`src/rtl/cu_pkg.sv`:
```
// Shared definitions for the multi-cycle RV32I control unit.
// Contents: FSM state encoding, RV32I opcode and branch funct3 constants,
// datapath mux encodings (alu_src_a, alu_src_b, result_src, adr_src), and
// the ALU-control / immediate-type codes shared with the ALU decoder.
package cu_pkg;

  localparam int ALU_CNTL_BITS_COUNT = 4;
  localparam int IMM_TYPE_BITS_COUNT = 3;

  typedef enum logic [3:0] {
    S_IDLE,
    S_FETCH,
    S_DECODE,
    S_MEM_ADR,
    S_MEM_READ,
    S_MEM_WB,
    S_MEM_WRITE,
    S_EXEC_R,
    S_EXEC_I,
    S_ALU_WB,
    S_JAL,
    S_JALR,
    S_UPPER,
    S_BRANCH,
    S_TRAP
  } state_t;

  // RV32I major opcodes
  localparam logic [6:0] OPC_LOAD   = 7'b0000011;
  localparam logic [6:0] OPC_STORE  = 7'b0100011;
  localparam logic [6:0] OPC_OP     = 7'b0110011;
  localparam logic [6:0] OPC_OP_IMM = 7'b0010011;
  localparam logic [6:0] OPC_BRANCH = 7'b1100011;
  localparam logic [6:0] OPC_JAL    = 7'b1101111;
  localparam logic [6:0] OPC_JALR   = 7'b1100111;
  localparam logic [6:0] OPC_LUI    = 7'b0110111;
  localparam logic [6:0] OPC_AUIPC  = 7'b0010111;

  // Branch funct3 codes
  localparam logic [2:0] F3_BEQ  = 3'b000;
  localparam logic [2:0] F3_BNE  = 3'b001;
  localparam logic [2:0] F3_BLT  = 3'b100;
  localparam logic [2:0] F3_BGE  = 3'b101;
  localparam logic [2:0] F3_BLTU = 3'b110;
  localparam logic [2:0] F3_BGEU = 3'b111;

  // Datapath mux encodings
  localparam logic [1:0] SRC_A_PC     = 2'b00;
  localparam logic [1:0] SRC_A_OLDPC  = 2'b01;
  localparam logic [1:0] SRC_A_RS1    = 2'b10;
  localparam logic [1:0] SRC_B_RS2    = 2'b00;
  localparam logic [1:0] SRC_B_IMM    = 2'b01;
  localparam logic [1:0] SRC_B_FOUR   = 2'b10;
  localparam logic [1:0] RES_ALUOUT   = 2'b00;
  localparam logic [1:0] RES_RDATA    = 2'b01;
  localparam logic [1:0] RES_ALU      = 2'b10;
  localparam logic       ADR_PC       = 1'b0;
  localparam logic       ADR_ALUOUT   = 1'b1;

  // ALU operation codes
  localparam logic [ALU_CNTL_BITS_COUNT-1:0] ALU_ADD    = 4'd0;
  localparam logic [ALU_CNTL_BITS_COUNT-1:0] ALU_SUB    = 4'd1;
  localparam logic [ALU_CNTL_BITS_COUNT-1:0] ALU_SLL    = 4'd2;
  localparam logic [ALU_CNTL_BITS_COUNT-1:0] ALU_SLT    = 4'd3;
  localparam logic [ALU_CNTL_BITS_COUNT-1:0] ALU_SLTU   = 4'd4;
  localparam logic [ALU_CNTL_BITS_COUNT-1:0] ALU_XOR    = 4'd5;
  localparam logic [ALU_CNTL_BITS_COUNT-1:0] ALU_SRL    = 4'd6;
  localparam logic [ALU_CNTL_BITS_COUNT-1:0] ALU_SRA    = 4'd7;
  localparam logic [ALU_CNTL_BITS_COUNT-1:0] ALU_OR     = 4'd8;
  localparam logic [ALU_CNTL_BITS_COUNT-1:0] ALU_AND    = 4'd9;
  localparam logic [ALU_CNTL_BITS_COUNT-1:0] ALU_PASS_B = 4'd10;

  // Immediate formats
  localparam logic [IMM_TYPE_BITS_COUNT-1:0] IMM_I = 3'd0;
  localparam logic [IMM_TYPE_BITS_COUNT-1:0] IMM_S = 3'd1;
  localparam logic [IMM_TYPE_BITS_COUNT-1:0] IMM_B = 3'd2;
  localparam logic [IMM_TYPE_BITS_COUNT-1:0] IMM_U = 3'd3;
  localparam logic [IMM_TYPE_BITS_COUNT-1:0] IMM_J = 3'd4;

  function automatic logic [IMM_TYPE_BITS_COUNT-1:0] imm_type_of(input logic [6:0] op);
    case (op)
      OPC_STORE:          imm_type_of = IMM_S;
      OPC_BRANCH:         imm_type_of = IMM_B;
      OPC_LUI, OPC_AUIPC: imm_type_of = IMM_U;
      OPC_JAL:            imm_type_of = IMM_J;
      default:            imm_type_of = IMM_I;
    endcase
  endfunction

endpackage

```
`src/rtl/alu_decoder.sv`:
```
// ALU decoder: maps funct3, funct7[5] and opcode[5] to an ALU operation.
// Ports:
//   opcode_bit5  in   opcode[5] (1 = register-register, 0 = immediate)
//   funct3       in   instruction funct3
//   funct7_bit5  in   instruction bit 30
//   alu_control  out  ALU operation code
module alu_decoder
  import cu_pkg::*;
(
  input  logic                           opcode_bit5,
  input  logic [2:0]                     funct3,
  input  logic                           funct7_bit5,
  output logic [ALU_CNTL_BITS_COUNT-1:0] alu_control
);

  always_comb begin
    alu_control = ALU_ADD;
    case (funct3)
      // SUB only exists for R-type; addi with bit 30 set is still an add.
      3'b000:  alu_control = (opcode_bit5 && funct7_bit5) ? ALU_SUB : ALU_ADD;
      3'b001:  alu_control = ALU_SLL;
      3'b010:  alu_control = ALU_SLT;
      3'b011:  alu_control = ALU_SLTU;
      3'b100:  alu_control = ALU_XOR;
      3'b101:  alu_control = funct7_bit5 ? ALU_SRA : ALU_SRL;
      3'b110:  alu_control = ALU_OR;
      3'b111:  alu_control = ALU_AND;
      default: alu_control = ALU_ADD;
    endcase
  end

endmodule

```
`src/rtl/branch_resolver.sv`:
```
// Branch resolver: combinational taken/illegal decision for RV32I branches.
// Ports:
//   funct3     in   branch condition code
//   zero_flag  in   ALU result == 0 (rs1 - rs2)
//   lt_flag    in   signed rs1 < rs2
//   ltu_flag   in   unsigned rs1 < rs2
//   taken      out  branch condition holds
//   illegal    out  funct3 is not a branch condition (010/011)
module branch_resolver
  import cu_pkg::*;
(
  input  logic [2:0] funct3,
  input  logic       zero_flag,
  input  logic       lt_flag,
  input  logic       ltu_flag,
  output logic       taken,
  output logic       illegal
);

  always_comb begin
    taken   = 1'b0;
    illegal = 1'b0;
    case (funct3)
      F3_BEQ:  taken = zero_flag;
      F3_BNE:  taken = ~zero_flag;
      F3_BLT:  taken = lt_flag;
      F3_BGE:  taken = ~lt_flag;
      F3_BLTU: taken = ltu_flag;
      F3_BGEU: taken = ~ltu_flag;
      default: illegal = 1'b1;
    endcase
  end

endmodule

```
`src/rtl/multicycle_control_unit.sv`:
```
// Multi-cycle RV32I control unit. A Moore-style FSM sequences
// fetch / decode / execute / memory / writeback over a shared datapath with a
// single memory port guarded by a request/ready handshake and an optional
// timeout. Illegal instructions and bus timeouts enter a sticky TRAP state.
//
// Optional feature: define MULTICYCLE_CU_PERF_EN to add cycle_count and
// instret_count performance counters.
//
// Ports:
//   clk, reset             clock (rising edge), asynchronous active-high reset
//   opcode/funct3/funct7_bit5  instruction register fields
//   zero_flag/lt_flag/ltu_flag ALU comparison flags
//   mem_ready              memory completes the current request
//   mem_req/mem_write/adr_src  memory request controls
//   ir_write/pc_write/reg_write  architectural write enables
//   alu_src_a/alu_src_b/result_src  datapath mux selects
//   alu_control/imm_type   ALU operation and immediate format
//   illegal_instr/bus_error  sticky trap causes
//   cycle_count/instret_count  (perf build only) 32-bit counters
module multicycle_control_unit
  import cu_pkg::*;
#(
  parameter  int MEM_TIMEOUT = 16,
  localparam int TMO_W       = (MEM_TIMEOUT > 0) ? $clog2(MEM_TIMEOUT + 1) : 1
) (
  input  logic                           clk,
  input  logic                           reset,
  input  logic [6:0]                     opcode,
  input  logic [2:0]                     funct3,
  input  logic                           funct7_bit5,
  input  logic                           zero_flag,
  input  logic                           lt_flag,
  input  logic                           ltu_flag,
  input  logic                           mem_ready,
  output logic                           mem_req,
  output logic                           mem_write,
  output logic                           adr_src,
  output logic                           ir_write,
  output logic                           pc_write,
  output logic                           reg_write,
  output logic [1:0]                     alu_src_a,
  output logic [1:0]                     alu_src_b,
  output logic [1:0]                     result_src,
  output logic [ALU_CNTL_BITS_COUNT-1:0] alu_control,
  output logic [IMM_TYPE_BITS_COUNT-1:0] imm_type,
  output logic                           illegal_instr,
  output logic                           bus_error
`ifdef MULTICYCLE_CU_PERF_EN
  ,
  output logic [31:0]                    cycle_count,
  output logic [31:0]                    instret_count
`endif
);

  localparam logic [TMO_W-1:0] TMO_LAST = TMO_W'((MEM_TIMEOUT > 0) ? MEM_TIMEOUT - 1 : 0);

  state_t                           state_q, state_d;
  logic [TMO_W-1:0]                 tmo_q, tmo_d;
  logic                             illegal_q, illegal_d;
  logic                             bus_err_q, bus_err_d;
  logic [ALU_CNTL_BITS_COUNT-1:0]   alu_dec;
  logic                             br_taken, br_illegal;
  logic                             mem_wait, tmo_hit;

  alu_decoder u_alu_decoder (
    .opcode_bit5 (opcode[5]),
    .funct3      (funct3),
    .funct7_bit5 (funct7_bit5),
    .alu_control (alu_dec)
  );

  branch_resolver u_branch_resolver (
    .funct3    (funct3),
    .zero_flag (zero_flag),
    .lt_flag   (lt_flag),
    .ltu_flag  (ltu_flag),
    .taken     (br_taken),
    .illegal   (br_illegal)
  );

  // Outputs decode from the registered state only (plus the handshake in
  // FETCH and the branch decision), so an asynchronous reset of state_q
  // drops the memory request immediately.
  always_comb begin
    mem_req     = 1'b0;
    mem_write   = 1'b0;
    adr_src     = ADR_PC;
    ir_write    = 1'b0;
    pc_write    = 1'b0;
    reg_write   = 1'b0;
    alu_src_a   = SRC_A_PC;
    alu_src_b   = SRC_B_RS2;
    result_src  = RES_ALUOUT;
    alu_control = ALU_ADD;
    imm_type    = IMM_I;
    if (state_q != S_IDLE && state_q != S_FETCH && state_q != S_TRAP)
      imm_type = imm_type_of(opcode);
    case (state_q)
      S_FETCH: begin
        mem_req = 1'b1;
        adr_src = ADR_PC;
        if (mem_ready) begin
          ir_write   = 1'b1;
          pc_write   = 1'b1;
          alu_src_a  = SRC_A_PC;
          alu_src_b  = SRC_B_FOUR;
          result_src = RES_ALU;
        end
      end
      S_DECODE: begin
        alu_src_a = SRC_A_OLDPC;
        alu_src_b = SRC_B_IMM;
      end
      S_MEM_ADR, S_JALR: begin
        alu_src_a = SRC_A_RS1;
        alu_src_b = SRC_B_IMM;
      end
      S_MEM_READ: begin
        mem_req = 1'b1;
        adr_src = ADR_ALUOUT;
      end
      S_MEM_WB: begin
        result_src = RES_RDATA;
        reg_write  = 1'b1;
      end
      S_MEM_WRITE: begin
        mem_req   = 1'b1;
        mem_write = 1'b1;
        adr_src   = ADR_ALUOUT;
      end
      S_EXEC_R: begin
        alu_src_a   = SRC_A_RS1;
        alu_src_b   = SRC_B_RS2;
        alu_control = alu_dec;
      end
      S_EXEC_I: begin
        alu_src_a   = SRC_A_RS1;
        alu_src_b   = SRC_B_IMM;
        alu_control = alu_dec;
      end
      S_ALU_WB: begin
        result_src = RES_ALUOUT;
        reg_write  = 1'b1;
      end
      // PC takes the jump target held in ALUOut while the ALU forms the
      // link address (old PC + 4) for the following writeback.
      S_JAL: begin
        pc_write   = 1'b1;
        result_src = RES_ALUOUT;
        alu_src_a  = SRC_A_OLDPC;
        alu_src_b  = SRC_B_FOUR;
      end
      S_UPPER: begin
        alu_src_b = SRC_B_IMM;
        if (opcode == OPC_LUI) begin
          alu_src_a   = SRC_A_PC;
          alu_control = ALU_PASS_B;
        end else begin
          alu_src_a   = SRC_A_OLDPC;
          alu_control = ALU_ADD;
        end
      end
      S_BRANCH: begin
        alu_src_a   = SRC_A_RS1;
        alu_src_b   = SRC_B_RS2;
        alu_control = ALU_SUB;
        result_src  = RES_ALUOUT;
        pc_write    = br_taken & ~br_illegal;
      end
      default: ;
    endcase
  end

  assign mem_wait = mem_req & ~mem_ready;
  // The last allowed waiting cycle with ready still low trips the timeout;
  // ready on that same cycle takes the normal handshake path instead.
  assign tmo_hit  = (MEM_TIMEOUT > 0) && mem_wait && (tmo_q == TMO_LAST);

  always_comb begin
    state_d   = state_q;
    illegal_d = illegal_q;
    bus_err_d = bus_err_q;
    case (state_q)
      S_IDLE:  state_d = S_FETCH;
      S_FETCH: begin
        if (mem_ready) begin
          state_d = S_DECODE;
        end else if (tmo_hit) begin
          state_d   = S_TRAP;
          bus_err_d = 1'b1;
        end
      end
      S_DECODE: begin
        case (opcode)
          OPC_LOAD, OPC_STORE: state_d = S_MEM_ADR;
          OPC_OP:              state_d = S_EXEC_R;
          OPC_OP_IMM:          state_d = S_EXEC_I;
          OPC_JAL:             state_d = S_JAL;
          OPC_JALR:            state_d = S_JALR;
          OPC_BRANCH:          state_d = S_BRANCH;
          OPC_LUI, OPC_AUIPC:  state_d = S_UPPER;
          default: begin
            state_d   = S_TRAP;
            illegal_d = 1'b1;
          end
        endcase
      end
      S_MEM_ADR: state_d = (opcode == OPC_STORE) ? S_MEM_WRITE : S_MEM_READ;
      S_MEM_READ: begin
        if (mem_ready) begin
          state_d = S_MEM_WB;
        end else if (tmo_hit) begin
          state_d   = S_TRAP;
          bus_err_d = 1'b1;
        end
      end
      S_MEM_WB: state_d = S_FETCH;
      S_MEM_WRITE: begin
        if (mem_ready) begin
          state_d = S_FETCH;
        end else if (tmo_hit) begin
          state_d   = S_TRAP;
          bus_err_d = 1'b1;
        end
      end
      S_EXEC_R, S_EXEC_I, S_UPPER, S_JAL: state_d = S_ALU_WB;
      S_ALU_WB: state_d = S_FETCH;
      // ALUOut now holds rs1 + imm; reuse the JAL step for the PC write.
      S_JALR:   state_d = S_JAL;
      S_BRANCH: begin
        if (br_illegal) begin
          state_d   = S_TRAP;
          illegal_d = 1'b1;
        end else begin
          state_d = S_FETCH;
        end
      end
      S_TRAP:  state_d = S_TRAP;
      default: state_d = S_IDLE;
    endcase
  end

  // The wait counter only runs while a request stalls in the same state.
  always_comb begin
    tmo_d = '0;
    if ((MEM_TIMEOUT > 0) && mem_wait && (state_d == state_q))
      tmo_d = tmo_q + TMO_W'(1);
  end

  always_ff @(posedge clk or posedge reset) begin
    if (reset) begin
      state_q   <= S_IDLE;
      tmo_q     <= '0;
      illegal_q <= 1'b0;
      bus_err_q <= 1'b0;
    end else begin
      state_q   <= state_d;
      tmo_q     <= tmo_d;
      illegal_q <= illegal_d;
      bus_err_q <= bus_err_d;
    end
  end

  assign illegal_instr = illegal_q;
  assign bus_error     = bus_err_q;

`ifdef MULTICYCLE_CU_PERF_EN
  logic [31:0] cycle_q, instret_q;
  logic        retire;

  // Any entry into FETCH other than from IDLE (or a FETCH stall) ends an instruction.
  assign retire = (state_d == S_FETCH) && (state_q != S_FETCH) && (state_q != S_IDLE);

  always_ff @(posedge clk or posedge reset) begin
    if (reset) begin
      cycle_q   <= '0;
      instret_q <= '0;
    end else if (state_q != S_TRAP) begin
      cycle_q <= cycle_q + 32'd1;
      if (retire)
        instret_q <= instret_q + 32'd1;
    end
  end

  assign cycle_count   = cycle_q;
  assign instret_count = instret_q;
`endif

endmodule

```
`config.mk`:
```
export PLATFORM = ihp-sg13g2
export DESIGN_NAME = multicycle_control_unit
export DESIGN_NICKNAME = d
export VERILOG_FILES = /design/src/rtl/cu_pkg.sv /design/src/rtl/alu_decoder.sv /design/src/rtl/branch_resolver.sv /design/src/rtl/multicycle_control_unit.sv
export SDC_FILE = /design/constraint.sdc
export NUM_CORES = 1
export LEC_CHECK = 0
export BUFFER_PORTS_ARGS = -buffer_cell sg13g2_buf_2
export CORE_MARGIN = 24
export CORE_UTILIZATION = 40
export CTS_CLUSTER_SIZE = 6
export DETAILED_ROUTE_END_ITERATION = 10
export PLACE_DENSITY_LB_ADDON = 0.15
export SLEW_MARGIN = 10
export SYNTH_ARGS = -nofsm -noshare
export SYNTH_HDL_FRONTEND = slang
export SYNTH_SLANG_ARGS = --single-unit
```
`constraint.sdc`:
```
create_clock -name clk -period 1.5 [get_ports clk]
set_input_delay 0.225 -clock clk [delete_from_list [all_inputs] [get_ports clk]]
set_output_delay 0.225 -clock clk [all_outputs]
set_load 0.01 [all_outputs]
```
## Word level (Yosys, flattened, before mapping)

Cells that the tools add are included.

| cells by class | value |
|---|---|
| add/sub/neg operators | 1 |
| equality and inequality tests | 36 |
| muxes and demuxes | 32 |
| bitwise gates (word level) | 6 |
| reduce and logical (&&, ||, !) cells | 24 |

Operator list:

| kind | number |
|---|---|
| one-hot mux 4 bit (10 select lines) | 1 |
| one-hot mux 4 bit (8 select lines) | 1 |
| equality test 4 bit (second input constant) | 7 |
| one-hot mux 4 bit (7 select lines) | 1 |
| 2-to-1 mux 4 bit | 6 |
| equality test 7 x 6 -> 1 bit (second input constant) | 3 |
| equality test 7 bit (second input constant) | 3 |
| equality test 4 x 3 -> 1 bit (second input constant) | 4 |
| equality test 7 x 5 -> 1 bit (second input constant) | 2 |
| equality test 3 bit (second input constant) | 4 |
| one-hot mux 2 bit (3 select lines) | 2 |
| one-hot mux 3 bit (4 select lines) | 1 |
| one-hot mux 4 bit (3 select lines) | 1 |
| OR reduction 2 bit | 6 |
| 2-to-1 mux 1 bit | 11 |
| OR reduction 5 bit | 2 |
| OR reduction 9 bit | 1 |
| equality test 4 x 2 -> 1 bit (second input constant) | 2 |
| equality test 7 x 2 -> 1 bit (second input constant) | 1 |
| equality test 3 x 2 -> 1 bit (second input constant) | 2 |
| one-hot mux 1 bit (6 select lines) | 1 |
| AND reduction 3 bit | 2 |
| OR reduction 3 bit | 2 |
| OR reduction 6 bit | 1 |
| other kinds (22) | 32 |

| word-level totals | value |
|---|---|
| register bits after elaboration | 11 |
| output and inout bits | 21 |
| logic and storage cells | 103 |

## Depth between registers and ports, before layout

Gate-level depths: netlist (run 1).

| depth | value |
|---|---|
| depth in word-level cells | 11 |
| gate-level depth with buffers | 6 |
| gate-level depth less buffers | 5 |

## Hierarchy

From an unflattened synthesis (run 1), not the netlist that was laid out.

| second synthesis, totals | value |
|---|---|
| cells, all modules | 182 |
| area, all modules | 2,220.7 sq um |

Modules (own cells, without submodules):

| module | instances | cells an instance | area each (sq um) | sequential area each (sq um) |
|---|---|---|---|---|
| multicycle_control_unit | 1 | 163 | 2,032.0 | 538.9 |
| alu_decoder | 1 | 13 | 114.3 | 0.0 |
| branch_resolver | 1 | 6 | 74.4 | 0.0 |

## Worst setup path after synthesis (run 1)

No wires, ideal clock.

| timing path | value |
|---|---|
| path type | input port to output port |
| start | in opcode[3] |
| end | out alu_control[1] |
| arrival time | 0.887 ns |
| data required time | 1.275 ns |
| path slack | 0.388 ns |
| cell stages on the path | 5 |
| cell sequence | nand3b_1 nor2_1 and4_1 nand3_1 o21ai_1 |

| between the ends | value |
|---|---|
| word-level cells in the longest chain between the ends | 3 |

RTL lines:

| element | line | source |
|---|---|---|
| start: declaration | multicycle_control_unit.sv:28 | `input logic [6:0] opcode,` |
| equality test 7 x 6 -> 1 bit | multicycle_control_unit.sv:155 | `if (opcode == OPC_LUI) begin` |
| 2-to-1 mux 4 bit | multicycle_control_unit.sv:155 |  |
| one-hot mux 4 bit (3 select lines) | multicycle_control_unit.sv:98 | `case (state_q)` |
| end: declaration | multicycle_control_unit.sv:44 | `output logic [ALU_CNTL_BITS_COUNT-1:0] alu_control,` |

No other way between the ends.

## Worst setup path in the final report (run 1)

| timing path | value |
|---|---|
| start | reg state_q[2] |
| end | out imm_type[0] |

| between the ends | value |
|---|---|
| word-level cells in the longest chain between the ends | 4 |
| elaborated cells between the ends (all ways) | 6 |
| classes of those cells | eq/ne: 2; mux: 1; reduce/logical: 3 |

RTL lines:

| element | line | source |
|---|---|---|
| start: declaration | multicycle_control_unit.sv:57 | `state_t state_q, state_d;` |
| start signal: assignment | multicycle_control_unit.sv:257 | `state_q <= state_d;` |
| != test 4 x 1 -> 1 bit or nonzero test 4 bit (tied branches) | multicycle_control_unit.sv:96 | `if (state_q != S_IDLE && state_q != S_FETCH && state_q != S_TRAP)` |
| logical AND 1 bit | multicycle_control_unit.sv:96 |  |
| logical AND 1 bit * | multicycle_control_unit.sv:96 |  |
| 2-to-1 mux 3 bit * | multicycle_control_unit.sv:96 |  |
| end: declaration | multicycle_control_unit.sv:45 | `output logic [IMM_TYPE_BITS_COUNT-1:0] imm_type,` |

Mark *: on every way between the ends. The rest lies on a longest branch, timed or not.

==> flow_summary.json, run 1 <==
{
  "status": "complete, no violations",
  "timing.hold.ws_ns": 0.2903,
  "reg2reg_from": "state_q[2]",
  "worstPathArrival_ns": 1.15,
  "antenna_found_initial": 0,
  "tap_cells": 0,
  "route.antenna.remaining_nets": 0,
  "tightestPinTransition_ns": 0.2866,
  "cp.required_ns": 1.27,
  "htree_num_levels": 1,
  "critical_path.slowest_cell": "dfrbpq_1",
  "insertedDiodeCount": 0,
  "placedCellCount": 210,
  "final_cells": 214,
  "worst_setup_path_end_kind": "output port",
  "cts_buffer_depth": 2,
  "hold_path_depth": 1,
  "hold_buffers": 0,
  "grt_pass1_vias": 1375,
  "drc": 0,
  "cpMostUsedCell": "inv_1",
  "wl_per_cell_um": 22.74,
  "synth.distinct_cells": 28,
  "crit_chain": "buf_1 -> nand2_1 -> inv_1 -> a22oi_1 -> inv_1 -> nor4_1 -> buf_2",
  "rows": 18,
  "drt_wl_total_um": 4866,
  "peakVddDrop_mv": 4.466,
  "initial_core_util": 0.4176,
  "clock_latency_ns": 0.17,
  "fp.dieArea_mm2": 0.01411,
  "startpoint_type": "flop",
  "finalSetupViolCount": 0,
  "drive_gt1_frac": 0.2009,
  "power_frac_seq": 0.383,
  "r2r_slack_ns": 0.36,
  "p_leak_nw": 157.9,
  "post_cts_resized": 0,
  "power_density_mw_per_mm2": 568.0,
  "r2r_end": "state_q[1]",
  "die_y_um": 118.8,
  "grt_pass1_wl_um": 8035,
  "synth_fp_nets": 183,
  "gp_congestion": 0.5748,
  "ys_seq_elements": 11,
  "cts_setup_buffers": 0,
  "clock_power_share": 0.098,
  "finalCritPeriodShare": 0.9148,
  "num_vias": 1242,
  "syn_avg_cell_area_um2": 12.08,
  "critPathMaxStageDelay_ns": 0.18,
  "grt_usage": 0.04904,
  "power.share.switching": 0.3677,
  "reg2reg_depth": 6,
  "cts-buffers-inserted": 3,
  "hpwl_um": 4098,
  "ys_seq_area_frac": 0.2688,
  "dpl-instance-area_mm2": 0.002368,
  "drt-pass1-iter-count": 4,
  "drv_fanout": 0,
  "post-route-min-period_ns": 1.372,
  "drv_slew": 0,
  "yosys_warnings": 1,
  "hold_viol": 0,
  "hp-start": "bus_error",
  "cts.sinks": 11,
  "hold_path_class": "flop to flop",
  "fmax_mhz": 728.8,
  "grt_max_degree": 9,
  "cap_viol_max_count": 0,
  "area.growth.synth_to_final_pct": 20.72,
  "layout_setup_ws_ns": 0.1278,
  "cts_tree": "built",
  "avgViaCountPerCell": 5.804,
  "ys_top_cells_by_area": "dfrbpq_1 27%, nor2_1 9.8%, o21ai_1 6.3%",
  "ctsRootBufferMaster": "buf_4",
  "pwr-share-comb": 0.519,
  "crit_type": "flop to output port",
  "nets": 232,
  "grt_setup_unrepaired": "true",
  "crit_fanout": 8,
  "netlist_instances": 166,
  "synth.largest_area_cell": "dfrbpq_1",
  "fin_skew_ns": 0.0008365,
  "power.total_mw": 1.375,
  "syn_area_mm2": 0.002005,
  "coreArea_mm2": 0.004801,
  "drt-initial-drc-count": 63,
  "fillers": 302,
  "port-buffer-count": 37,
  "intPower_uw": 869.0,
  "yosysTopAreaCellShare": 0.2688,
  "overflow": 0,
  "io_pins": 38,
  "finish.instance_area_mm2": 0.002420,
  "dpl_worst_slack_ns": 0.2609,
  "min_to": "bus_error",
  "p_sw_uw": 505.5,
  "path_clk_slew_ns": 0.04,
  "die_w_um": 118.8,
  "slew_headroom": 0.8857
}
per-layer routing:
metal	vias to the layer above	routed length [um]	track usage
Metal1	676	-	-
Metal2	541	2500	0.1163
Metal3	25	2278	0.08346
Metal4	0	87	0
Metal5	-	0	0
Yosys cell counts (all sizes together):
| library cell | n |
|---|---|
| nor2 | 27 |
| a21oi | 10 |
| xor2 | 4 |
| nor2b | 9 |
| and2 | 3 |
| buf | 9 |
| nand3 | 6 |
| nand2b | 12 |
| nor3 | 6 |
| a221oi | 4 |
| or4 | 2 |
| nand3b | 1 |
| a22oi | 6 |
| xnor2 | 2 |
| and4 | 1 |
| a21o | 5 |
| dfrbpq | 11 |
| nor4 | 4 |
| o21ai | 14 |
| or3 | 3 |
| inv | 9 |
| mux2 | 2 |
| nand2 | 10 |
| and3 | 2 |
| or2 | 4 |
state kept, by name, summed over array words and instances, names as in the netlist:
name	count
state_q	4
bus_error	1
tmo_q	5
illegal_instr	1
logic make-up after synthesis:
group,share of synthesized area
AO/OA/AOI/OAI,0.2017
XOR/XNOR,0.04344
buffers and inverters,0.06879
flip-flops,0.2688
multiplexers,0.01810
AND/OR/NAND/NOR,0.3991
layout by cell type, fill, tap and decap left out, drive strengths merged, types with 5 or more instances in the layout:
master,netlist,layout
a21o,5,5
nor2,27,27
dfrbpq,11,11
a22oi,6,6
nor3,6,6
inv,9,10
buf,9,56
nand2b,12,12
nand2,10,10
o21ai,14,14
a21oi,10,10
nand3,6,6
nor2b,9,9
worst max-delay path, delay by kind of cell, from the launching register on:
| kind | cells | cell delay [ns] |
|---|---|---|
| DFF | 1 | 0.18 |
| and+or+nand+nor | 2 | 0.26 |
| buffers and inverters | 4 | 0.41 |
| AOI/OAI and AO/OA | 1 | 0.12 |
power groups by stage:
stage	sequential, mW	combinational [mW]	clock (mW)
floorplan	0.503	0.499	0
global placement	0.528	0.699	0
detailed placement	0.529	0.710	0
CTS	0.524	0.714	0.141
global route	0.533	0.806	0.151
finish	0.526	0.713	0.135
worst max path at each step:
stage	startpoint	end	slack, ns	cells past startpoint
after floorplan	opcode[3]	alu_control[1]	0.39	5
after global placement	opcode[4]	imm_type[2]	0.28	5
after detailed placement	state_q[0]	imm_type[0]	0.26	6
after CTS	state_q[0]	alu_control[0]	0.07	7
after global routing	state_q[3]	alu_control[0]	-0.0008	6
final	state_q[2]	imm_type[0]	0.13	7
final cells by class:
class / count / area [um2] / share of cell area
repair buffers: 53 / 453.6 / 0.1874
clock inverters: 1 / 5.443 / 0.002249
inverters: 9 / 48.99 / 0.02024
flip-flops and latches: 11 / 540.7 / 0.2234
clock buffers: 3 / 43.55 / 0.01799
multi-input cells: 137 / 1328 / 0.5487
through the flow:
stage | TNS, ns | utilization
after floorplan | 0 | -
after global placement | 0 | 0.4932
after detailed placement | 0 | 0.4932
after CTS | 0 | 0.5034
after global routing | -0.0007646 | 0.5042
final | 0 | 0.5042
Note: power is estimated with default switching activity, not from simulation.
==> run 2: changes to the inputs <==
--- a/config.mk
+++ b/config.mk
@@ -10,7 +10,7 @@
 export CORE_UTILIZATION = 40
 export CTS_CLUSTER_SIZE = 6
 export DETAILED_ROUTE_END_ITERATION = 10
-export PLACE_DENSITY_LB_ADDON = 0.15
+export PLACE_DENSITY_LB_ADDON = 0.05
 export SLEW_MARGIN = 10
 export SYNTH_ARGS = -nofsm -noshare
 export SYNTH_HDL_FRONTEND = slang
==> constraint.sdc (replaced) <==
create_clock -name clk -period 1.2 [get_ports clk]
set_input_delay 0.18 -clock clk [delete_from_list [all_inputs] [get_ports clk]]
set_output_delay 0.18 -clock clk [all_outputs]
set_load 0.01 [all_outputs]
==> run 2 against run 1 <==
Effect of this change: final area rose by 5.1%; core utilization grew 2.6 points; worst setup slack worse by 0.090 ns; highest routed layer unchanged; combinational power increased by 37%; critical endpoint is now alu_control[1]; largest cell class unchanged; die area unchanged; critical path depth decreased by 1; register-to-register slack worse by 0.24 ns; power rose by 32%; final cell count grew 2.8%; largest power group unchanged; routed wire length up 0.45%; non-clock buffer count up 6.
==> flow_summary.json, run 2 (synthesis results as in run 1) <==
{
  "status": "complete, no violations",
  "cp.required_ns": 1.02,
  "cts_tree": "built",
  "drv_slew": 0,
  "hpwl_um": 4106,
  "final_cell_mix": "37 x buf_2, 26 x nor2_1, 20 x buf_1",
  "worstPathArrival_ns": 0.98,
  "grt_max_degree": 9,
  "tap_cells": 0,
  "r2r_slack_ns": 0.12,
  "highest_layer": "Metal4",
  "crit_chain": "buf_4 -> buf_1 -> nor3_2 -> nor2_2 -> o21ai_1 -> buf_2",
  "num_vias": 1297,
  "finish.instance_area_mm2": 0.002544,
  "cap_viol_max_count": 0,
  "drt-pass1-iter-count": 4,
  "cts-buffers-inserted": 3,
  "slew_headroom": 0.8730,
  "overflow": 0,
  "antenna_found_initial": 0,
  "final_common_cell": "buf_2",
  "fmax_mhz": 860.6,
  "post-route-util": 0.5299,
  "port-buffer-count": 37,
  "coreArea_mm2": 0.004801,
  "largest_reg_flops": 5,
  "wl_per_cell_um": 22.22,
  "layout_setup_ws_ns": 0.03808,
  "crit_end": "alu_control[1]",
  "grt_usage": 0.04860,
  "metal3_length_um": 2315,
  "nets": 238,
  "fin_skew_ns": 0.001483,
  "wl_metal2_um": 2498,
  "r2r_end": "state_q[1]",
  "clock_latency_ns": 0.17,
  "reg2reg_depth": 6,
  "cts_buffer_depth": 2,
  "p_leak_nw": 150.8,
  "die_y_um": 118.8,
  "tightestPinTransition_ns": 0.3183,
  "area.growth.synth_to_final_pct": 26.88,
  "metal4_wirelength_um": 74,
  "peakVddDrop_mv": 4.109,
  "insertedDiodeCount": 0,
  "gp_congestion": 0.4929,
  "reg_top3": "tmo_q (5), state_q (4)",
  "drc": 0,
  "grt_pass1_vias": 1379,
  "initial_core_util": 0.4176,
  "critical_path.slowest_cell": "dfrbpq_2",
  "critPathMaxStageDelay_ns": 0.20,
  "crit_buf_inv": 3,
  "startpoint_type": "flop",
  "crit_type": "flop to output port",
  "regMostFlops": "tmo_q",
  "route.antenna.remaining_nets": 0,
  "cp_top_family": "buffers and inverters",
  "power_density_mw_per_mm2": 714.7,
  "post-route-min-period_ns": 1.162,
  "grt_setup_unrepaired": "true",
  "hold_viol": 0,
  "reg2reg_from": "state_q[0]",
  "avgViaCountPerCell": 5.895,
  "ctsRootBufferMaster": "buf_4",
  "path_clk_slew_ns": 0.04,
  "io_pins": 38,
  "crit_cells": 6,
  "drv_fanout": 0,
  "drt_wl_total_um": 4888,
  "crit_fanout": 8,
  "cts.sinks": 11,
  "drive_gt1_frac": 0.2727,
  "finalCritPeriodShare": 0.9683,
  "dpl_worst_slack_ns": 0.03929,
  "dpl-instance-area_mm2": 0.002397,
  "drt-initial-drc-count": 60,
  "crit_start": "state_q[0]",
  "hold_path_class": "primary input to async pin",
  "rows": 18,
  "worst_setup_path_end_kind": "output port",
  "finalSetupViolCount": 0,
  "fp.dieArea_mm2": 0.01411,
  "htree_num_levels": 1,
  "hold_buffers": 0,
  "grt_pass1_wl_um": 7941,
  "die_w_um": 118.8
}
==> run 2: cell count changes in the layout (fill, tap and decap cells not counted), sizes merged <==
cell	before	now
buf	56	62
==> run 2: worst min-delay path by stage <==
stage                         start       endpoint  slack [ns]  depth (start not counted)
after floorplan            tmo_q[0]       tmo_q[0]        0.27                          1
after global placement    bus_error      bus_error        0.27                          1
after detailed placement  bus_error      bus_error        0.28                          1
after CTS                     reset  illegal_instr        0.27                          2
after global routing          reset       tmo_q[0]        0.28                          2
final                         reset  illegal_instr        0.27                          2
==> run 2: final cells by class <==
| cell class | count | area [um2] |
|---|---|---|
| Sequential cell | 11 | 546.1 |
| Timing Repair Buffer | 59 | 509.8 |
| Inverter | 9 | 52.62 |
| Fill cell | 304 | 2257 |
| Clock inverter | 1 | 5.443 |
| Multi-Input combinational cell | 137 | 1386 |
| Clock buffer | 3 | 43.55 |
==> run 2: metal layers <==
metal	vias to the layer above	global-route usage
Metal5	-	0
Metal4	0	0
Metal3	15	0.08218
Metal2	591	0.1160
Metal1	691	-
==> run 2: per-stage QoR <==
step	total power, mW	instances	setup TNS [ns]	hold slack, ns
3_5_place_dp	1.570	213	0	0.2783
2_1_floorplan	1.253	166	0	0.2677
3_3_place_gp	1.567	213	0	0.2722
6_report	1.818	220	0	0.2656
5_1_grt	1.966	220	-0.2962	0.2768
4_1_cts	1.794	218	0	0.2677
==> run 2: worst reg2reg max path, stage delays in order, from the launching register on <==
cell      delay, ns
dfrbpq_2       0.21
buf_4          0.12
buf_1          0.08
nand2b_1       0.11
a21o_1         0.13
a21oi_1        0.10
or4_1          0.22
==> run 2: power breakdown <==
| part | total (mW) | internal, mW | switching, mW |
|---|---|---|---|
| clock | 0.171 | 0.0943 | 0.0767 |
| combinational | 0.977 | 0.450 | 0.526 |
| sequential | 0.670 | 0.604 | 0.0662 |
| total | 1.82 | 1.15 | 0.669 |
==> run 2: timing repair <==
action	CTS	global route
gates resized for setup	12	7
endpoints found under the hold margin	0	0
endpoints found under the setup margin	8	10
pin swaps	1	5
setup buffers	1	2
==> run 3: changes to the inputs <==
--- a/config.mk
+++ b/config.mk
@@ -7,9 +7,10 @@
 export LEC_CHECK = 0
 export BUFFER_PORTS_ARGS = -buffer_cell sg13g2_buf_2
 export CORE_MARGIN = 24
-export CORE_UTILIZATION = 40
+export CORE_UTILIZATION = 48
 export CTS_CLUSTER_SIZE = 6
 export DETAILED_ROUTE_END_ITERATION = 10
+export MAX_ROUTING_LAYER = Metal4
 export PLACE_DENSITY_LB_ADDON = 0.05
 export SLEW_MARGIN = 10
 export SYNTH_ARGS = -nofsm -noshare
==> run 3 against run 2 <==
Effect of this change: routed wire length up 7.2%; clock skew up 0.0028 ns; maximum frequency down 0.81%; global-route usage up 2.9 points; final area up 6.6%; power up 6.4%; critical path type unchanged; first-iteration DRC count up 120%; clock power down 27%.
==> flow_summary.json, run 3 (synthesis results as in run 1) <==
{
  "status": "complete, no violations",
  "placedCellCount": 216,
  "hold_viol": 0,
  "cts.sinks": 11,
  "post-route-util": 0.6968,
  "num_vias": 1391,
  "reg_top3": "tmo_q (5), state_q (4)",
  "tightestPinTransition_ns": 0.3024,
  "cts_buffer_depth": 2,
  "drv_slew": 0,
  "initial_core_util": 0.5154,
  "power_density_mw_per_mm2": 713.4,
  "fillers": 206,
  "post-route-min-period_ns": 1.171,
  "power.total_mw": 1.934,
  "register_area_um2": 546.1,
  "cts-buffers-inserted": 3,
  "ctsRootBufferMaster": "buf_2",
  "reg2reg_depth": 7,
  "finish.instance_area_mm2": 0.002711,
  "hpwl_um": 4106,
  "cap_viol_max_count": 0,
  "grt_pass1_wl_um": 8020,
  "drt_wl_total_um": 5240,
  "final_cells": 236,
  "metal4_wirelength_um": 215,
  "grt_usage": 0.07741,
  "finalCritPeriodShare": 0.9762,
  "worst_setup_path_end_kind": "output port",
  "gp_congestion": 0.6375,
  "io_pins": 38,
  "metal3_length_um": 2361,
  "route.antenna.remaining_nets": 0,
  "overflow": 0,
  "port-buffer-count": 37,
  "wl_metal2_um": 2664,
  "tns_ns": 0,
  "grt_pass1_vias": 1314,
  "die_w_um": 112.6,
  "drive_gt1_frac": 0.3136,
  "insertedDiodeCount": 0,
  "wl_per_cell_um": 22.20,
  "grt_setup_unrepaired": "true",
  "crit_fanout": 5,
  "cts_tree": "built",
  "hold_path_class": "primary input to async pin",
  "rows": 16,
  "r2r_end": "state_q[1]",
  "slew_headroom": 0.8794,
  "drt-initial-drc-count": 131,
  "p_leak_nw": 88.96,
  "finalSetupViolCount": 0,
  "drc": 0,
  "peakVddDrop_mv": 3.985,
  "startpoint_type": "flop",
  "avgViaCountPerCell": 5.894,
  "reg2reg_from": "state_q[3]",
  "dpl-instance-area_mm2": 0.002415,
  "fmax_mhz": 853.7,
  "multiInputGateArea_mm2": 0.001408,
  "antenna_found_initial": 0,
  "path_clk_slew_ns": 0.06,
  "clock_latency_ns": 0.16,
  "layout_setup_ws_ns": 0.02857,
  "worstPathArrival_ns": 0.99,
  "timing.hold.ws_ns": 0.2769,
  "grt_max_degree": 9,
  "cp.required_ns": 1.02,
  "tap_cells": 0,
  "crit_type": "flop to output port",
  "coreArea_mm2": 0.003890,
  "final_cell_mix": "46 x buf_2, 28 x buf_1, 24 x nor2_1",
  "regMostFlops": "tmo_q",
  "final_common_cell": "buf_2",
  "nets": 254,
  "drv_fanout": 0,
  "area.growth.synth_to_final_pct": 35.20,
  "htree_num_levels": 1,
  "fp.dieArea_mm2": 0.01269,
  "fin_skew_ns": 0.004250,
  "r2r_slack_ns": 0.10,
  "dpl_worst_slack_ns": 0.04719,
  "largest_reg_flops": 5,
  "drt-pass1-iter-count": 4,
  "die_y_um": 112.6
}
-- run 3: cell count changes in the layout (fill, tap and decap cells not counted), sizes merged --
cell / delta
buf: +16
-- run 3: final cells by class --
type | instances | area share
multi-input cells | 137 | 0.5194
repair buffers | 75 | 0.2470
flip-flops and latches | 11 | 0.2015
inverters | 9 | 0.02008
clock buffers | 3 | 0.01004
clock inverters | 1 | 0.002008
-- run 3: layer usage --
layer | GRT usage | vias up | share of wire
Metal1 | - | 722 | -
Metal2 | 0.1412 | 617 | 0.51
Metal3 | 0.08779 | 52 | 0.45
Metal4 | 0 | 0 | 0.041
Metal5 | - | - | 0
-- run 3: worst max path at each step --
stage,from,end,slack [ns],depth (start not counted)
finish,state_q[0],pc_write,0.03,7
global route,state_q[0],pc_write,-0.04,7
CTS,state_q[1],imm_type[0],-0.01,5
detailed placement,opcode[3],state_q[3],0.05,7
global placement,state_q[0],pc_write,0.08,6
floorplan,state_q[1],pc_write,0.18,6
-- run 3: repair_timing --
item                                    4_1_cts  5_1_grt
pin swaps                                     1        8
endpoints found under the setup margin       10        9
gates resized for setup                       8       27
setup buffers                                 4       12
hold buffers                                  0        0
-- run 3: worst max-delay path, stage by stage, from the launching register on --
cell      delay [ns]
dfrbpq_2        0.23
buf_8           0.09
nand2b_2        0.11
or2_1           0.11
o21ai_1         0.04
nor2b_2         0.12
or2_1           0.07
buf_2           0.08
-- run 3: power breakdown --
group	switching [mW]	internal [mW]
logic	0.577	0.563
clock network	0.0721	0.0524
registers	0.0680	0.601
total	0.717	1.22
